**config.mk**
```make
export PLATFORM = asap7
export DESIGN_NAME = rr_mux_arbiter
export DESIGN_NICKNAME = d
export VERILOG_FILES = /design/src/rtl/rr_arb_pkg.sv /design/src/rtl/rr_priority_pick.sv /design/src/rtl/rr_mux_arbiter.sv
export SDC_FILE = /design/constraint.sdc
export NUM_CORES = 1
export LEC_CHECK = 0
export ABC_AREA = 1
export BUFFER_PORTS_ARGS = -buffer_cell BUFx2_ASAP7_75t_R
export CORE_ASPECT_RATIO = 0.75
export CORE_MARGIN = 1
export CORE_UTILIZATION = 54
export CORNER = BC
export DETAILED_ROUTE_END_ITERATION = 10
export PLACE_DENSITY = 0.86
export SYNTH_ARGS = -nofsm -noshare
export SYNTH_HDL_FRONTEND = slang
export SYNTH_HIERARCHICAL = 1
export SYNTH_MINIMUM_KEEP_SIZE = 0
export SYNTH_SLANG_ARGS = --single-unit
```
**constraint.sdc**
```tcl
# times in ps, capacitances in fF
create_clock -name clk -period 430 [get_ports clk]
set_input_delay 0 -clock clk [delete_from_list [all_inputs] [get_ports clk]]
set_output_delay 0 -clock clk [all_outputs]
set_load 5 [all_outputs]
```
**src/rtl/rr_arb_pkg.sv**
```systemverilog
// Shared constants, index type and wrap-around helper for the round-robin mux arbiter.
package rr_arb_pkg;

  localparam int DEF_N_REQ = 4;
  localparam int DEF_W     = 8;
  localparam int MAX_IDX_W = 4;

  typedef logic [MAX_IDX_W-1:0] idx_t;

  function automatic idx_t next_idx(idx_t idx, int n);
    if (int'(idx) + 1 >= n) return '0;
    return idx + 1'b1;
  endfunction

endpackage

```
**src/rtl/rr_priority_pick.sv**
```systemverilog
// Combinational round-robin search: first set request at or after ptr, wrapping.
module rr_priority_pick #(
  parameter int N     = 4,
  parameter int IDX_W = 2
) (
  input  logic [N-1:0]     i_req,
  input  logic [IDX_W-1:0] i_ptr,
  output logic             o_found,
  output logic [IDX_W-1:0] o_winner
);

  logic [2*N-1:0] w_dbl;

  // Lower copy masked below ptr, upper copy covers the wrap back to 0.
  assign w_dbl = {i_req, i_req} & ({(2*N){1'b1}} << i_ptr);

  always_comb begin
    o_found  = 1'b0;
    o_winner = '0;
    for (int j = 2*N-1; j >= 0; j--) begin
      if (w_dbl[j]) begin
        o_found  = 1'b1;
        o_winner = IDX_W'(j % N);
      end
    end
  end

endmodule

```
**src/rtl/rr_mux_arbiter.sv**
```systemverilog
// Round-robin arbiter sharing one N-to-1 data mux, with a single registered output stage.
module rr_mux_arbiter
  import rr_arb_pkg::*;
#(
  parameter  int N_REQ = DEF_N_REQ,
  parameter  int W     = DEF_W,
  localparam int IDX_W = $clog2(N_REQ)
) (
  input  logic               clk,
  input  logic               rst,
  input  logic [N_REQ-1:0]   req_valid,
  input  logic [N_REQ*W-1:0] req_data,
  output logic [N_REQ-1:0]   req_ready,
  output logic               out_valid,
  output logic [W-1:0]       out_data,
  output logic [IDX_W-1:0]   out_src,
  input  logic               out_ready
);

  logic             r_valid;
  logic [W-1:0]     r_data;
  logic [IDX_W-1:0] r_src;
  logic [IDX_W-1:0] r_ptr;

  logic             w_load;
  logic             w_found;
  logic [IDX_W-1:0] w_winner;
  logic [W-1:0]     w_sel_data;

  assign w_load = ~r_valid | out_ready;

  rr_priority_pick #(.N(N_REQ), .IDX_W(IDX_W)) u_pick (
    .i_req    (req_valid),
    .i_ptr    (r_ptr),
    .o_found  (w_found),
    .o_winner (w_winner)
  );

  always_comb begin
    w_sel_data = '0;
    for (int i = 0; i < N_REQ; i++) begin
      if (w_winner == IDX_W'(i)) w_sel_data = req_data[i*W +: W];
    end
  end

  always_comb begin
    req_ready = '0;
    if (!rst && w_load && w_found) req_ready[w_winner] = 1'b1;
  end

  // EMPTY/FULL is carried entirely by r_valid.
  always_ff @(posedge clk) begin
    if (rst) begin
      r_valid <= 1'b0;
      r_data  <= '0;
      r_src   <= '0;
      r_ptr   <= '0;
    end else if (w_load) begin
      if (w_found) begin
        r_valid <= 1'b1;
        r_data  <= w_sel_data;
        r_src   <= w_winner;
        r_ptr   <= IDX_W'(next_idx(idx_t'(w_winner), N_REQ));
      end else begin
        r_valid <= 1'b0;
      end
    end
  end

  assign out_valid = r_valid;
  assign out_data  = r_data;
  assign out_src   = r_src;

endmodule

```
Yosys cells after proc, flatten, opt, wreduce, memory -nomap -nowiden:

Index checks and enable logic that the tools add are counted.

* $mul: 0
* shifts and indexed selects: 1
* multiplexer cells: 30
* eq/ne operators: 3
* reduce and logical (&&, ||, !) cells: 6
* divide/modulo/power cells: 0
* add/subtract/negate cells: 2
* bitwise operators: 3
* $lt $le $gt $ge: 3

Operator list (count)
* two-way mux 8 bit: 4
* two-way mux 2 bit: 10
* two-way mux 1 bit: 14
* AND 8 bit: 1
* left shift 8 x 2 -> 8 bit, first input constant: 1
* == test 2 bit, second input constant: 2
* two-way mux 4 bit: 1
* adder 2 x 1 -> 3 bit, second input constant: 1
* >= comparator 3 bit, second input constant: 1
* logical AND 1 bit: 3
* < comparator 2 x 3 -> 1 bit, second input constant: 1
* adder 2 x 1 -> 2 bit, second input constant: 1
* demux 1 bit (select 2 bit): 1
* == test 2 x 1 -> 1 bit, second input constant: 1
* >= comparator 2 x 1 -> 1 bit, second input constant: 1
* zero test 2 bit: 1
* AND reduction 2 bit: 1
* zero test 1 bit: 1
* NOT 1 bit: 1
* OR 1 bit: 1

* bits in latches: 0
* output and inout bits: 15
* register bits: 13
* memories kept: 0
* input bits: 39
* ROM bits: 0
* word-level logic and storage cells: 52
* memory bits (writable): 0

Logic depth before layout (Yosys ltp):

Gate-level depths: netlist of run 1.

* depth after elaboration: 17
* depth in mapped cells: 12
* mapped depth without buffers: 10

Modules after synthesis:

The synthesis of run 1 kept the hierarchy.

By module, submodules not included
* rr_mux_arbiter: instances 1, sequential area each 3.791 um2, cells an instance 128, area each 15.965 um2
* rr_priority_pick: instances 1, sequential area each 0.000 um2, cells an instance 20, area each 2.172 um2

Worst setup path before layout of run 1:

OpenSTA, ideal clock, no wires.

* kind: flip-flop to flip-flop
* start point: register r_ptr[1]
* end point: register r_data[4] (netlist: out_data[4])
* required time: 414.9 ps
* arrival time: 176.2 ps
* period minus slack after synthesis: 191.3 ps
* setup slack: 238.7 ps
* cell stages (with the launch flop): 11
* cells stage by stage: DFFHQNx1 INVx1 INVx4 NAND3x2 INVx2 AOI21x1 BUFx12f BUFx6f AND3x1 NOR2x1 AOI21x1

* longest elaborated chain between the ends: 15

Ends and longest elaborated chain
* start, declared: line rr_mux_arbiter.sv:23 `logic [IDX_W-1:0] r_ptr;`
* start signal, assigned: line rr_mux_arbiter.sv:63 `r_ptr <= IDX_W'(next_idx(idx_t'(w_winner), N_REQ));`
* left shift 8 x 2 -> 8 bit *: line rr_priority_pick.sv:15 `assign w_dbl = {i_req, i_req} & ({(2*N){1'b1}} << i_ptr);`
* AND 8 bit *: line rr_priority_pick.sv:15
* two-way mux 2 bit (7 in a row): line rr_priority_pick.sv:21 `if (w_dbl[j]) begin`
* two-way mux 2 bit *: line rr_priority_pick.sv:21
* via w_winner[0]: line rr_mux_arbiter.sv:27 `logic [IDX_W-1:0] w_winner;`
* zero test 2 bit: line rr_mux_arbiter.sv:42 `if (w_winner == IDX_W'(i)) w_sel_data = req_data[i*W +: W];`
* two-way mux 8 bit (3 in a row): line rr_mux_arbiter.sv:42
* two-way mux 8 bit *: line rr_mux_arbiter.sv:42
* end signal, assigned: line rr_mux_arbiter.sv:61 `r_data <= w_sel_data;`
* end, declared: line rr_mux_arbiter.sv:21 `logic [W-1:0] r_data;`

The timed path passes the listed nets; every way through them passes the cells marked *.
A chain may end at the register's enable or synchronous reset.

Worst setup path after layout of run 1:

* start point: register r_ptr[1]
* end point: output port req_ready[1]

* longest elaborated chain between the ends: 15

Ends and longest elaborated chain
* left shift 8 x 2 -> 8 bit *: line rr_priority_pick.sv:15
* AND 8 bit *: line rr_priority_pick.sv:15
* two-way mux 2 bit (7 in a row): line rr_priority_pick.sv:21
* two-way mux 2 bit *: line rr_priority_pick.sv:21
* via w_winner[0]: line rr_mux_arbiter.sv:27
* < comparator 2 x 3 -> 1 bit (not written as such) / >= comparator 2 x 1 -> 1 bit (equally long branches): line rr_mux_arbiter.sv:48 `if (!rst && w_load && w_found) req_ready[w_winner] = 1'b1;`
* logical AND 1 bit (not written as such): line rr_mux_arbiter.sv:48
* two-way mux 1 bit (not written as such): line rr_mux_arbiter.sv:48
* demux 1 bit (select 2 bit) *: line rr_mux_arbiter.sv:48
* two-way mux 4 bit *: line rr_mux_arbiter.sv:48
* end, declared: line rr_mux_arbiter.sv:13 `output logic [N_REQ-1:0] req_ready,`

Marks and branches as above.

==> metrics.csv, run 1 <==
metric;value;unit
status;finished clean;
nets;263;
antenna-diode-count;0;
die-area;61.01;um^2
p_per_area;9268;nW/um^2
post-route-period-util;60.98;%
die_x;8.692;um
synth.cell_area;18.14;um^2
setup_ws;167.8;ps
yosysTopAreaCell;DFFHQNx1;
synthTopCellsByArea;DFFHQNx1 21%, AOI21x1 10%, NAND3x1 9.7%;
viasPerCell;5.977;
fp.dieH;7.019;um
synth_nets;187;
crit_fanout;12;
maxSlewViolCount;0;
initial_core_util;56.19;%
cts_inserted_buffers;3;
post-cts-setup-buffers;0;
path_cells;INVx1, INVx4, NAND3x2, INVx2, AOI21x1, BUFx12, INVx8, NOR2x1, AND3x1, BUFx2;
place_ws;197.8;ps
synthFlopType;DFFHQNx1;
synth_async_sr_flop_share;0;%
dp_hpwl;313;um
clk_path_buf_depth;2;
cellLeakagePower;14.17;nW
grt_start_max_net_pins;23;
cpPeakStageDelay;43;ps
start_kind;register;
wl_m2;146;um
cts_tree;built;
max_slew_margin;73.84;%
ys_types;24;
tns;0;ps
syn_to_final_growth;32.39;%
clk_pin_slew;21;ps
nFillCells;156;
grt_pass1_vias;1631;
syn_area_per_cell;0.1226;um^2
cts_sinks;13;
wl;413;um
drt_iter0_drc;14;
ys_warn_count;33;
crit_required;430;ps
ir_drop;2.518;mV
clock_skew;2.363;ps
hold_slack;0.5632;ps
core_region_area;32.28;um^2
htree_num_levels;1;
num_vias;1548;
dr.pass1.iters;2;
rows;18;
ios;54;
setup_violations;0;
min-delay-path-class;in2reg;
synth_top_area_share;20.90;%
grt_util_all_layers;8.678;%
synth-seq-cells;13;
rsz0062_at_grt;false;
place.gp.congestion;0.4870;
synthCells;148;
cp.arrival;262;ps
ys_seq_area_share;20.90;%
drcViolationCount;0;
finalHoldViolCount;0;
grt_overflow;0;
insertion_delay;32;ps
drive_gt1_share;46.64;%
maxCapViolCount;0;
critical_path_class;reg2out;
routed-wl-m4;46;um
worstMarginPinSlew;83.71;ps
wl_m3;192;um
end_kind;output port;
grt_pass1_wl;687;um
root_buffer;BUFx2;
postRouteAntennaNets;0;
io_buffers;53;
critical-path-slowest-cell;DFFHQNx1;
post-route-min-period;262.2;ps
routedWlPerCell;1.595;um
fmax;3814;MHz
## where the power goes
| part | internal, W | total (W) | leakage (nW) | switching, W |
|---|---|---|---|---|
| clock | 0.0000250 | 0.0000424 | 0.359 | 0.0000174 |
| sequential | 0.0000553 | 0.0000578 | 2.08 | 0.00000255 |
| combinational | 0.0000473 | 0.000122 | 11.7 | 0.0000750 |
| total | 0.000128 | 0.000223 | 14.2 | 0.0000949 |
## state kept, by name, indices dropped and copies added (netlist names)
register,flops
out_src,2
out_data,8
out_valid,1
r_ptr,2
## final cells by class
cell class                 count  area, um^2  share of cell area [%]
sequential                    13       3.791                   15.79
timing repair buffer          81       6.065                   25.26
clock buffer                   4      0.4520                   1.882
multi-input combinational    101       11.34                   47.24
inverter                      24       1.312                   5.464
tap                           36       1.050                   4.372
## metrics by stage
stage / instance area (um^2) / utilization (%) / cells / total power, W
2_1_floorplan: 18.14 / - / 148 / 0.0001590
3_3_place_gp: 21.36 / 66.17 / 227 / 0.0001666
3_5_place_dp: 21.59 / 66.89 / 228 / 0.0001701
4_1_cts: 24.01 / 74.39 / 259 / 0.0002219
5_1_grt: 24.01 / 74.39 / 259 / 0.0002290
6_report: 24.01 / 74.39 / 259 / 0.0002226
## synthesized netlist by cell type (2+ instances only)
| library cell | n |
|---|---|
| INVx2 | 4 |
| AND3x1 | 14 |
| BUFx3 | 2 |
| OAI21x1 | 11 |
| NOR2x2 | 4 |
| AOI211x1 | 2 |
| INVx1 | 16 |
| AOI21x1 | 16 |
| NAND2x1 | 18 |
| NAND2x2 | 3 |
| BUFx12f | 3 |
| NAND3x1 | 11 |
| NOR2x1 | 15 |
| INVx3 | 2 |
| BUFx6f | 5 |
| DFFHQNx1 | 13 |
| AND4x1 | 2 |
## per-layer routing
metal	global-route usage, %	share of wire (%)
M7	0	0
M6	0	0
M3	17.80	46
M2	17.32	35
M5	3.087	6.5
M4	4.211	11
## what timing repair did
action                                  CTS  global route
hold endpoints to repair                 11             0
endpoints found under the setup margin    0             0
hold buffers                             27             0
resized for setup                         0             0
## critical path, delay by kind of cell (launching register included)
| family | cells | cell delay (ps) |
|---|---|---|
| AOI/OAI and AO/OA | 1 | 28 |
| buffers and inverters | 6 | 103 |
| DFF | 1 | 43 |
| and+or+nand+nor | 3 | 49 |
## path summary, 6_finish.rpt
kind | start | end | slack [ps] | cells after the start
worst max register to register | r_ptr[1] | out_data[3] | 176 | 13
worst min register to register | r_ptr[1] | r_ptr[1] | 37 | 1
worst max-delay path | r_ptr[1] | req_ready[1] | 168 | 10
worst min-delay path | out_ready | out_valid | 0.6 | 5
## cell families (layout without fill, tap and decap cells)
group                  Yosys count  after routing  synth area share [%]
flip-flops                      13             13                 20.90
buffers and inverters           34            109                 16.56
AO/OA/AOI/OAI                   30             30                 19.86
XOR/XNOR                         1              1                0.8842
AND/OR/NAND/NOR                 70             70                 41.80
## cells in the final DEF, fill, tap and decap left out
| master | n |
|---|---|
| INVx3 | 2 |
| NAND3x2 | 1 |
| NAND3x1 | 11 |
| INVx2 | 4 |
| BUFx12 | 2 |
| BUFx2 | 83 |
| XOR2x2 | 1 |
| AND4x1 | 2 |
| DFFHQNx1 | 13 |
| OAI21x1 | 11 |
| NAND2x2 | 3 |
| OR4x1 | 1 |
| INVx1 | 16 |
| INVx4 | 1 |
| AOI211x1 | 2 |
| OA21x2 | 1 |
| AOI21x1 | 16 |
| NOR2x2 | 4 |
| NAND2x1 | 18 |
| NOR2x1 | 15 |
| AND2x2 | 1 |
| INVx8 | 1 |
| AND3x1 | 14 |
(Power assumes the default switching activity.)
==> inputs of run 2 (changes only) <==
--- a/config.mk
+++ b/config.mk
@@ -5,14 +5,14 @@
 export SDC_FILE = /design/constraint.sdc
 export NUM_CORES = 1
 export LEC_CHECK = 0
-export ABC_AREA = 1
+export ABC_AREA = 0
 export BUFFER_PORTS_ARGS = -buffer_cell BUFx2_ASAP7_75t_R
 export CORE_ASPECT_RATIO = 0.75
 export CORE_MARGIN = 1
-export CORE_UTILIZATION = 54
+export CORE_UTILIZATION = 47
 export CORNER = BC
 export DETAILED_ROUTE_END_ITERATION = 10
-export PLACE_DENSITY = 0.86
+export PLACE_DENSITY = 0.8
 export SYNTH_ARGS = -nofsm -noshare
 export SYNTH_HDL_FRONTEND = slang
 export SYNTH_HIERARCHICAL = 1
==> constraint.sdc (replaced) <==
# times in ps, capacitances in fF
create_clock -name clk -period 268 [get_ports clk]
set_input_delay 0 -clock clk [delete_from_list [all_inputs] [get_ports clk]]
set_output_delay 0 -clock clk [all_outputs]
set_load 5 [all_outputs]
==> metrics.csv, run 2 <==
metric;value;unit;change
critical-path-slowest-cell;DFFHQNx1;;
ys_warn_count;33;;unchanged
synthCells;137;;-7.4%
cellLeakagePower;11.30;nW;-20%
finalHoldViolCount;0;;unchanged
synthTopCellsByArea;DFFHQNx1 26%, OA211x2 18%, NAND2x1 13%;;
crit_required;268;ps;-162 ps
grt_pass1_vias;1324;;-19%
finalNonFillerCells;228;;-12%
use_m2;15.18;%;-2.1 points
start_kind;register;;
crit_fanout;18;;+6
multi_input_area;8.252;um^2;-27%
num_vias;1320;;-15%
synthAdderAreaFrac;0;%;unchanged
yosys.area_share.xor_xnor;1.106;%;+0.22 points
synth_async_sr_flop_share;0;%;unchanged
synth_nets;176;;-5.9%
synth_comb_area_leader;compound AO/OA/AOI/OAI gates;;
antenna-diode-count;0;;unchanged
nFillCells;175;;+12%
ios;54;;unchanged
synth_top_area_share;26.13;%;+5.2 points
cp_num_buf_inv;5;;-1
fin_area;19.45;um^2;-19%
r2r_end;out_data[0];;
final_common_cell;BUFx2;;
synth-seq-cells;13;;unchanged
yosysTopAreaCell;DFFHQNx1;;
r2r-start;r_ptr[0];;
htree_num_levels;1;;unchanged
layout_common_cells;61 x BUFx2, 35 x INVx1, 22 x OA211x2, 21 x NAND2x1, 13 x DFFHQNx1;;
grt_start_max_net_pins;21;;-8.7%
grt_most_used_layer;M2;;
initial_core_util;49.60;%;-6.6 points
clock_skew;1.785;ps;-0.5777 ps
maxCapViolCount;0;;unchanged
p_per_area;14510;nW/um^2;+57%
power.total;0.0002823;W;+27%
dr.pass1.iters;3;;+1
nets;234;;-11%
grt_pass1_wl;536;um;-22%
worstMarginPinSlew;67.36;ps;-16.35 ps
die_x;8.415;um;-3.2%
post_synth_most_frequent_cells;35 x INVx1, 22 x OA211x2, 21 x NAND2x1;;
switchingPower;0.0001057;W;+11%
cpPeakStageDelay;38;ps;-5 ps
synth.cell_area;14.51;um^2;-20%
core_region_area;29.25;um^2;-9.4%
switching_share;37.45;%;-5.2 points
cts_inserted_buffers;3;;unchanged
rows;17;;-1
ys_types;20;;-17%
die-area;57.31;um^2;-6.1%
synthFlopType;DFFHQNx1;;
p_int;0.0001766;W;+38%
rsz0062_at_grt;false;;
dp_hpwl;263.5;um;-16%
ir_drop;3.000;mV;+19%
place.gp.congestion;0.5092;;+4.6%
drive_gt1_share;50.52;%;+3.9 points
max_slew_margin;78.95;%;+5.1 points
largest_reg_flops;8;;unchanged
critical_path_class;reg2out;;
cts_tree;built;;
path_cells;INVx1, INVx1, AO221x1, AOI22x1, BUFx3, INVx1, AND3x1, BUFx2;;
post-route-min-period;213.2;ps;
post-route-period-util;79.55;%;
routedWlPerCell;1.382;um;-13%
path_delay_family;buffers and inverters;;
wl;315;um;-24%
drt_iter0_drc;25;;+11
postRouteAntennaNets;0;;unchanged
tns;0;ps;unchanged
syn_area_per_cell;0.1059;um^2;-14%
insertion_delay;31;ps;about the same
clk_pin_slew;18;ps;-3 ps
post-cts-setup-buffers;0;;unchanged
use_m3;14.78;%;-3.0 points
fp.dieH;6.811;um;-3.0%
path_depth;8;;-2
cp.arrival;213;ps;-49 ps
register_area;3.791;um^2;unchanged
placed_cell_area;18.87;um^2;-13%
seq_power_share;32.9;%;+6.9 points
ys_seq_area_share;26.13;%;+5.2 points
fmax;4691;MHz;
yosysMostFrequentCell;INVx1;;
synth-compound-area-share;28.14;%;+8.3 points
root_buffer;BUFx2;;
synthSimpleGateAreaFrac;27.64;%;-14 points
setup_violations;0;;unchanged
end_kind;output port;;
status;finished clean;;
min_path_cells;4;;-1
drcViolationCount;0;;unchanged
syn_to_final_growth;34.07;%;
placed_cells;220;;-3.5%
cts_sinks;13;;unchanged
io_buffers;53;;unchanged
path_common_cell;INVx1;;
clk_path_buf_depth;2;;unchanged
clkPwrFrac;15.9;%;-3.2 points
hold_end;out_data[5];;
viasPerCell;5.789;;-3.1%
r2r_cells;9;;-4
maxSlewViolCount;0;;unchanged
reg2reg_slack;57;ps;-119 ps
grt_util_all_layers;7.436;%;-1.2 points
use_m4;2.370;%;-1.8 points
min-delay-start;rst;;
grt_overflow;0;;unchanged
min-delay-path-class;in2reg;;
pwr-share-comb;51.2;%;-3.8 points
==> run 2: changes by cell type after synthesis, sizes merged, moves of 11 or more <==
| cell | previous run | this run |
|---|---|---|
| AND3 | 14 | 3 |
| NAND3 | 12 | 0 |
| NOR2 | 19 | 1 |
| OA211 | 0 | 22 |
| OR3 | 0 | 11 |
| INV | 24 | 38 |
| AOI21 | 16 | 0 |
==> run 2: final cells by class <==
class	instances	share of cell area (%)
Multi-Input combinational cell	79	42.43
Timing Repair Buffer	60	22.71
Sequential cell	13	19.49
Inverter	38	8.771
Tap cell	34	5.097
Clock buffer	4	1.499
==> run 2: cells by family after synthesis <==
logic type / Yosys count
xor gates and xnor gates: 1
and+or+nand+nor: 43
AOI/OAI and AO/OA: 35
DFF: 13
buffers and inverters: 45
==> run 2: worst max path at each step <==
stage,startpoint,endpoint,slack (ps)
2_1_floorplan,r_ptr[1],out_data[4],69
3_3_place_gp,r_ptr[1],out_data[0],61
3_5_place_dp,r_ptr[1],out_data[5],57
4_1_cts,r_ptr[0],req_ready[2],58
5_1_grt,r_ptr[0],req_ready[2],49
6_report,r_ptr[0],req_ready[2],55
==> run 2: per-layer routing <==
layer	part of all wire, %	routed length, um
M3	45	142
M5	8.9	28
M6	0	0
M2	36	113
M4	9.5	30
M7	0	0
==> run 2: what timing repair did <==
| item | 4_1_cts | 5_1_grt |
|---|---|---|
| hold buffers | 4 | 0 |
| hold endpoints to repair | 6 | 0 |
| resized for setup | 0 | 0 |
==> run 2: power by group through the flow <==
stage	registers [W]	logic, W	clock network (W)
final	0.0000929	0.000145	0.0000448
after global placement	0.0000953	0.000142	0
after detailed placement	0.0000956	0.000144	0
after global routing	0.0000933	0.000151	0.0000479
after floorplan	0.0000949	0.000117	0
after CTS	0.0000929	0.000145	0.0000459
==> run 2: worst min-delay path: cells and delay by family <==
family	cells	cell delay, ps
AND/OR/NAND/NOR	2	18
buffers and inverters	2	26
==> run 2: stage by stage <==
stage          hold slack [ps]  util, %  worst slack, ps
3_3_place_gp             23.16    64.51            60.87
3_5_place_dp             23.41    64.51            56.80
5_1_grt                 0.6367    66.50            48.78
2_1_floorplan            4.792        -            68.76
6_report                 1.415    66.50            54.82
4_1_cts                 0.4911    66.50            57.75
==> inputs of run 3 (changes only) <==
--- a/config.mk
+++ b/config.mk
@@ -5,14 +5,14 @@
 export SDC_FILE = /design/constraint.sdc
 export NUM_CORES = 1
 export LEC_CHECK = 0
-export ABC_AREA = 0
+export ABC_AREA = 1
 export BUFFER_PORTS_ARGS = -buffer_cell BUFx2_ASAP7_75t_R
 export CORE_ASPECT_RATIO = 0.75
 export CORE_MARGIN = 1
-export CORE_UTILIZATION = 47
+export CORE_UTILIZATION = 46
 export CORNER = BC
 export DETAILED_ROUTE_END_ITERATION = 10
-export PLACE_DENSITY = 0.8
+export PLACE_DENSITY = 0.79
 export SYNTH_ARGS = -nofsm -noshare
 export SYNTH_HDL_FRONTEND = slang
 export SYNTH_HIERARCHICAL = 1
==> constraint.sdc (replaced) <==
# times in ps, capacitances in fF
create_clock -name clk -period 170 [get_ports clk]
set_input_delay 0 -clock clk [delete_from_list [all_inputs] [get_ports clk]]
set_output_delay 0 -clock clk [all_outputs]
set_load 5 [all_outputs]
==> metrics.csv, run 3 (same netlist as run 1, synthesis figures left out) <==
metric;value;unit;change
status;complete, but fails checks;;
violations;negative setup slack;;
nets;294;;+26%
cellLeakagePower;18.24;nW;+62%
worstMarginPinSlew;62.44;ps;-4.921 ps
clkPwrFrac;11.4;%;-4.5 points
ir_drop;6.713;mV;+120%
layout_common_cells;87 x BUFx2, 16 x AOI21x1, 15 x INVx1, 14 x BUFx6f;;
insertion_delay;31;ps;about the same
cp.arrival;206;ps;-8 ps
reg2reg_slack;-35;ps;-92 ps
postRouteAntennaNets;0;;unchanged
start_kind;register;;
num_vias;1670;;+27%
drive_gt1_share;57.87;%;+7.4 points
wl_m3;227;um;+60%
setup_ws;-35.55;ps;-90.37 ps
cts_sinks;13;;unchanged
p_int;0.0003647;W;+110%
grt_util_all_layers;8.805;%;+1.4 points
dp_hpwl;313.4;um;+19%
ios;54;;unchanged
root_buffer;BUFx2;;
p_per_area;22300;nW/um^2;+54%
die_x;9.250;um;+9.9%
post-route-period-util;120.9;%;
largest_reg_flops;8;;unchanged
viasPerCell;5.719;;-1.2%
drcViolationCount;0;;unchanged
dr.pass1.iters;4;;+1
nFillCells;164;;-6.3%
grt_pass1_wl;787;um;+47%
pwr-share-comb;65.6;%;+14 points
final_core_util;77.56;%;+11 points
min_path_cells;5;;+1
grt_overflow;0;;unchanged
fp.dieH;7.438;um;+9.2%
grt_start_max_net_pins;15;;-29%
syn_to_final_growth;57.55;%;
placed_cell_area;22.83;um^2;+21%
switchingPower;0.0002725;W;+160%
drt_iter0_drc;31;;+24%
htree_num_levels;1;;unchanged
cts_inserted_buffers;3;;unchanged
seq_power_share;23.0;%;-9.9 points
crit_required;170;ps;-98 ps
switching_share;42.77;%;+5.3 points
grt_pass1_vias;1773;;+34%
min-delay-path-class;in2reg;;
end_kind;output port;;
rsz0062_at_grt;true;;
wl_m2;177;um;+57%
crit_fanout;3;;-15
max_slew_margin;80.49;%;+1.5 points
cts_tree;built;;
setup_violations;15;;+15
maxSlewViolCount;0;;unchanged
fmax;4865;MHz;
initial_core_util;49.23;%;-0.37 points
critical_path_class;reg2out;;
place.gp.congestion;0.4972;;-2.4%
antenna-diode-count;0;;unchanged
wl;486;um;+54%
fin_area;28.58;um^2;+47%
post-route-min-period;205.6;ps;
rows;19;;+2
finalHoldViolCount;0;;unchanged
io_buffers;53;;unchanged
core_region_area;36.84;um^2;+26%
die-area;68.80;um^2;+20%
clk_pin_slew;19;ps;about the same
final_common_cell;BUFx2;;
r2r_cells;11;;+2
clock_skew;1.744;ps;-0.04133 ps
routedWlPerCell;1.664;um;+20%
routed-wl-m4;45;um;+50%
maxCapViolCount;0;;unchanged
clk_path_buf_depth;2;;unchanged
run 3: power groups by stage:
stage | combinational, W | sequential (W) | clock (W)
floorplan | 0.000256 | 0.000150 | 0
global placement | 0.000303 | 0.000150 | 0
detailed placement | 0.000306 | 0.000151 | 0
CTS | 0.000392 | 0.000146 | 0.0000716
global route | 0.000432 | 0.000147 | 0.0000763
finish | 0.000418 | 0.000146 | 0.0000729
run 3: what timing repair did:
action                                  in CTS  in global routing
resized for setup                           31                 11
pin swaps                                   16                 15
hold endpoints to repair                    11                  0
hold buffers                                34                  0
setup buffers                               10                  3
endpoints found under the setup margin      15                 16
gates cloned                                 2                  0
run 3: final cells by class:
| type | instances | area (um^2) | area share, % |
|---|---|---|---|
| clock buffer | 4 | 0.2916 | 1.020 |
| inverter | 24 | 1.385 | 4.847 |
| multi-input combinational | 101 | 12.25 | 42.86 |
| sequential | 13 | 3.791 | 13.27 |
| tap | 38 | 1.108 | 3.878 |
| timing repair buffer | 112 | 9.754 | 34.13 |
run 3: layer usage:
metal,GRT usage (%),part of all wire [%]
M6,0,0
M3,17.84,47
M2,18.22,36
M4,2.341,9.3
M7,0,0
M5,4.534,7.2
run 3: worst max-delay path, stage by stage (launching register included):
cell      delay (ps)
DFFHQNx1          43
INVx2             17
INVx4              9
NAND3x2           13
INVx2              7
AOI21x1           14
BUFx6f            18
BUFx6f            13
AND4x1            21
BUFx3             17
run 3: final timing paths:
path                     start           end
hold reg to reg     out_src[0]    out_src[0]
setup / recovery      r_ptr[1]  req_ready[3]
hold / removal    req_data[26]   out_data[2]
setup reg to reg      r_ptr[1]      r_ptr[1]
run 3: metrics by stage:
stage / TNS (ps) / power, W / setup slack [ps] / hold WS, ps / std cells
final: -391.8 / 0.0006372 / -35.55 / 0.01282 / 292
after global placement: -134.7 / 0.0004530 / -13.32 / 12.60 / 241
after floorplan: -130.7 / 0.0004059 / -14.43 / -5.266 / 148
after detailed placement: -186.8 / 0.0004569 / -17.32 / 13.26 / 241
after CTS: -309.1 / 0.0006102 / -32.28 / 0.2568 / 291
after global routing: -489.6 / 0.0006551 / -41.77 / 0.1065 / 292
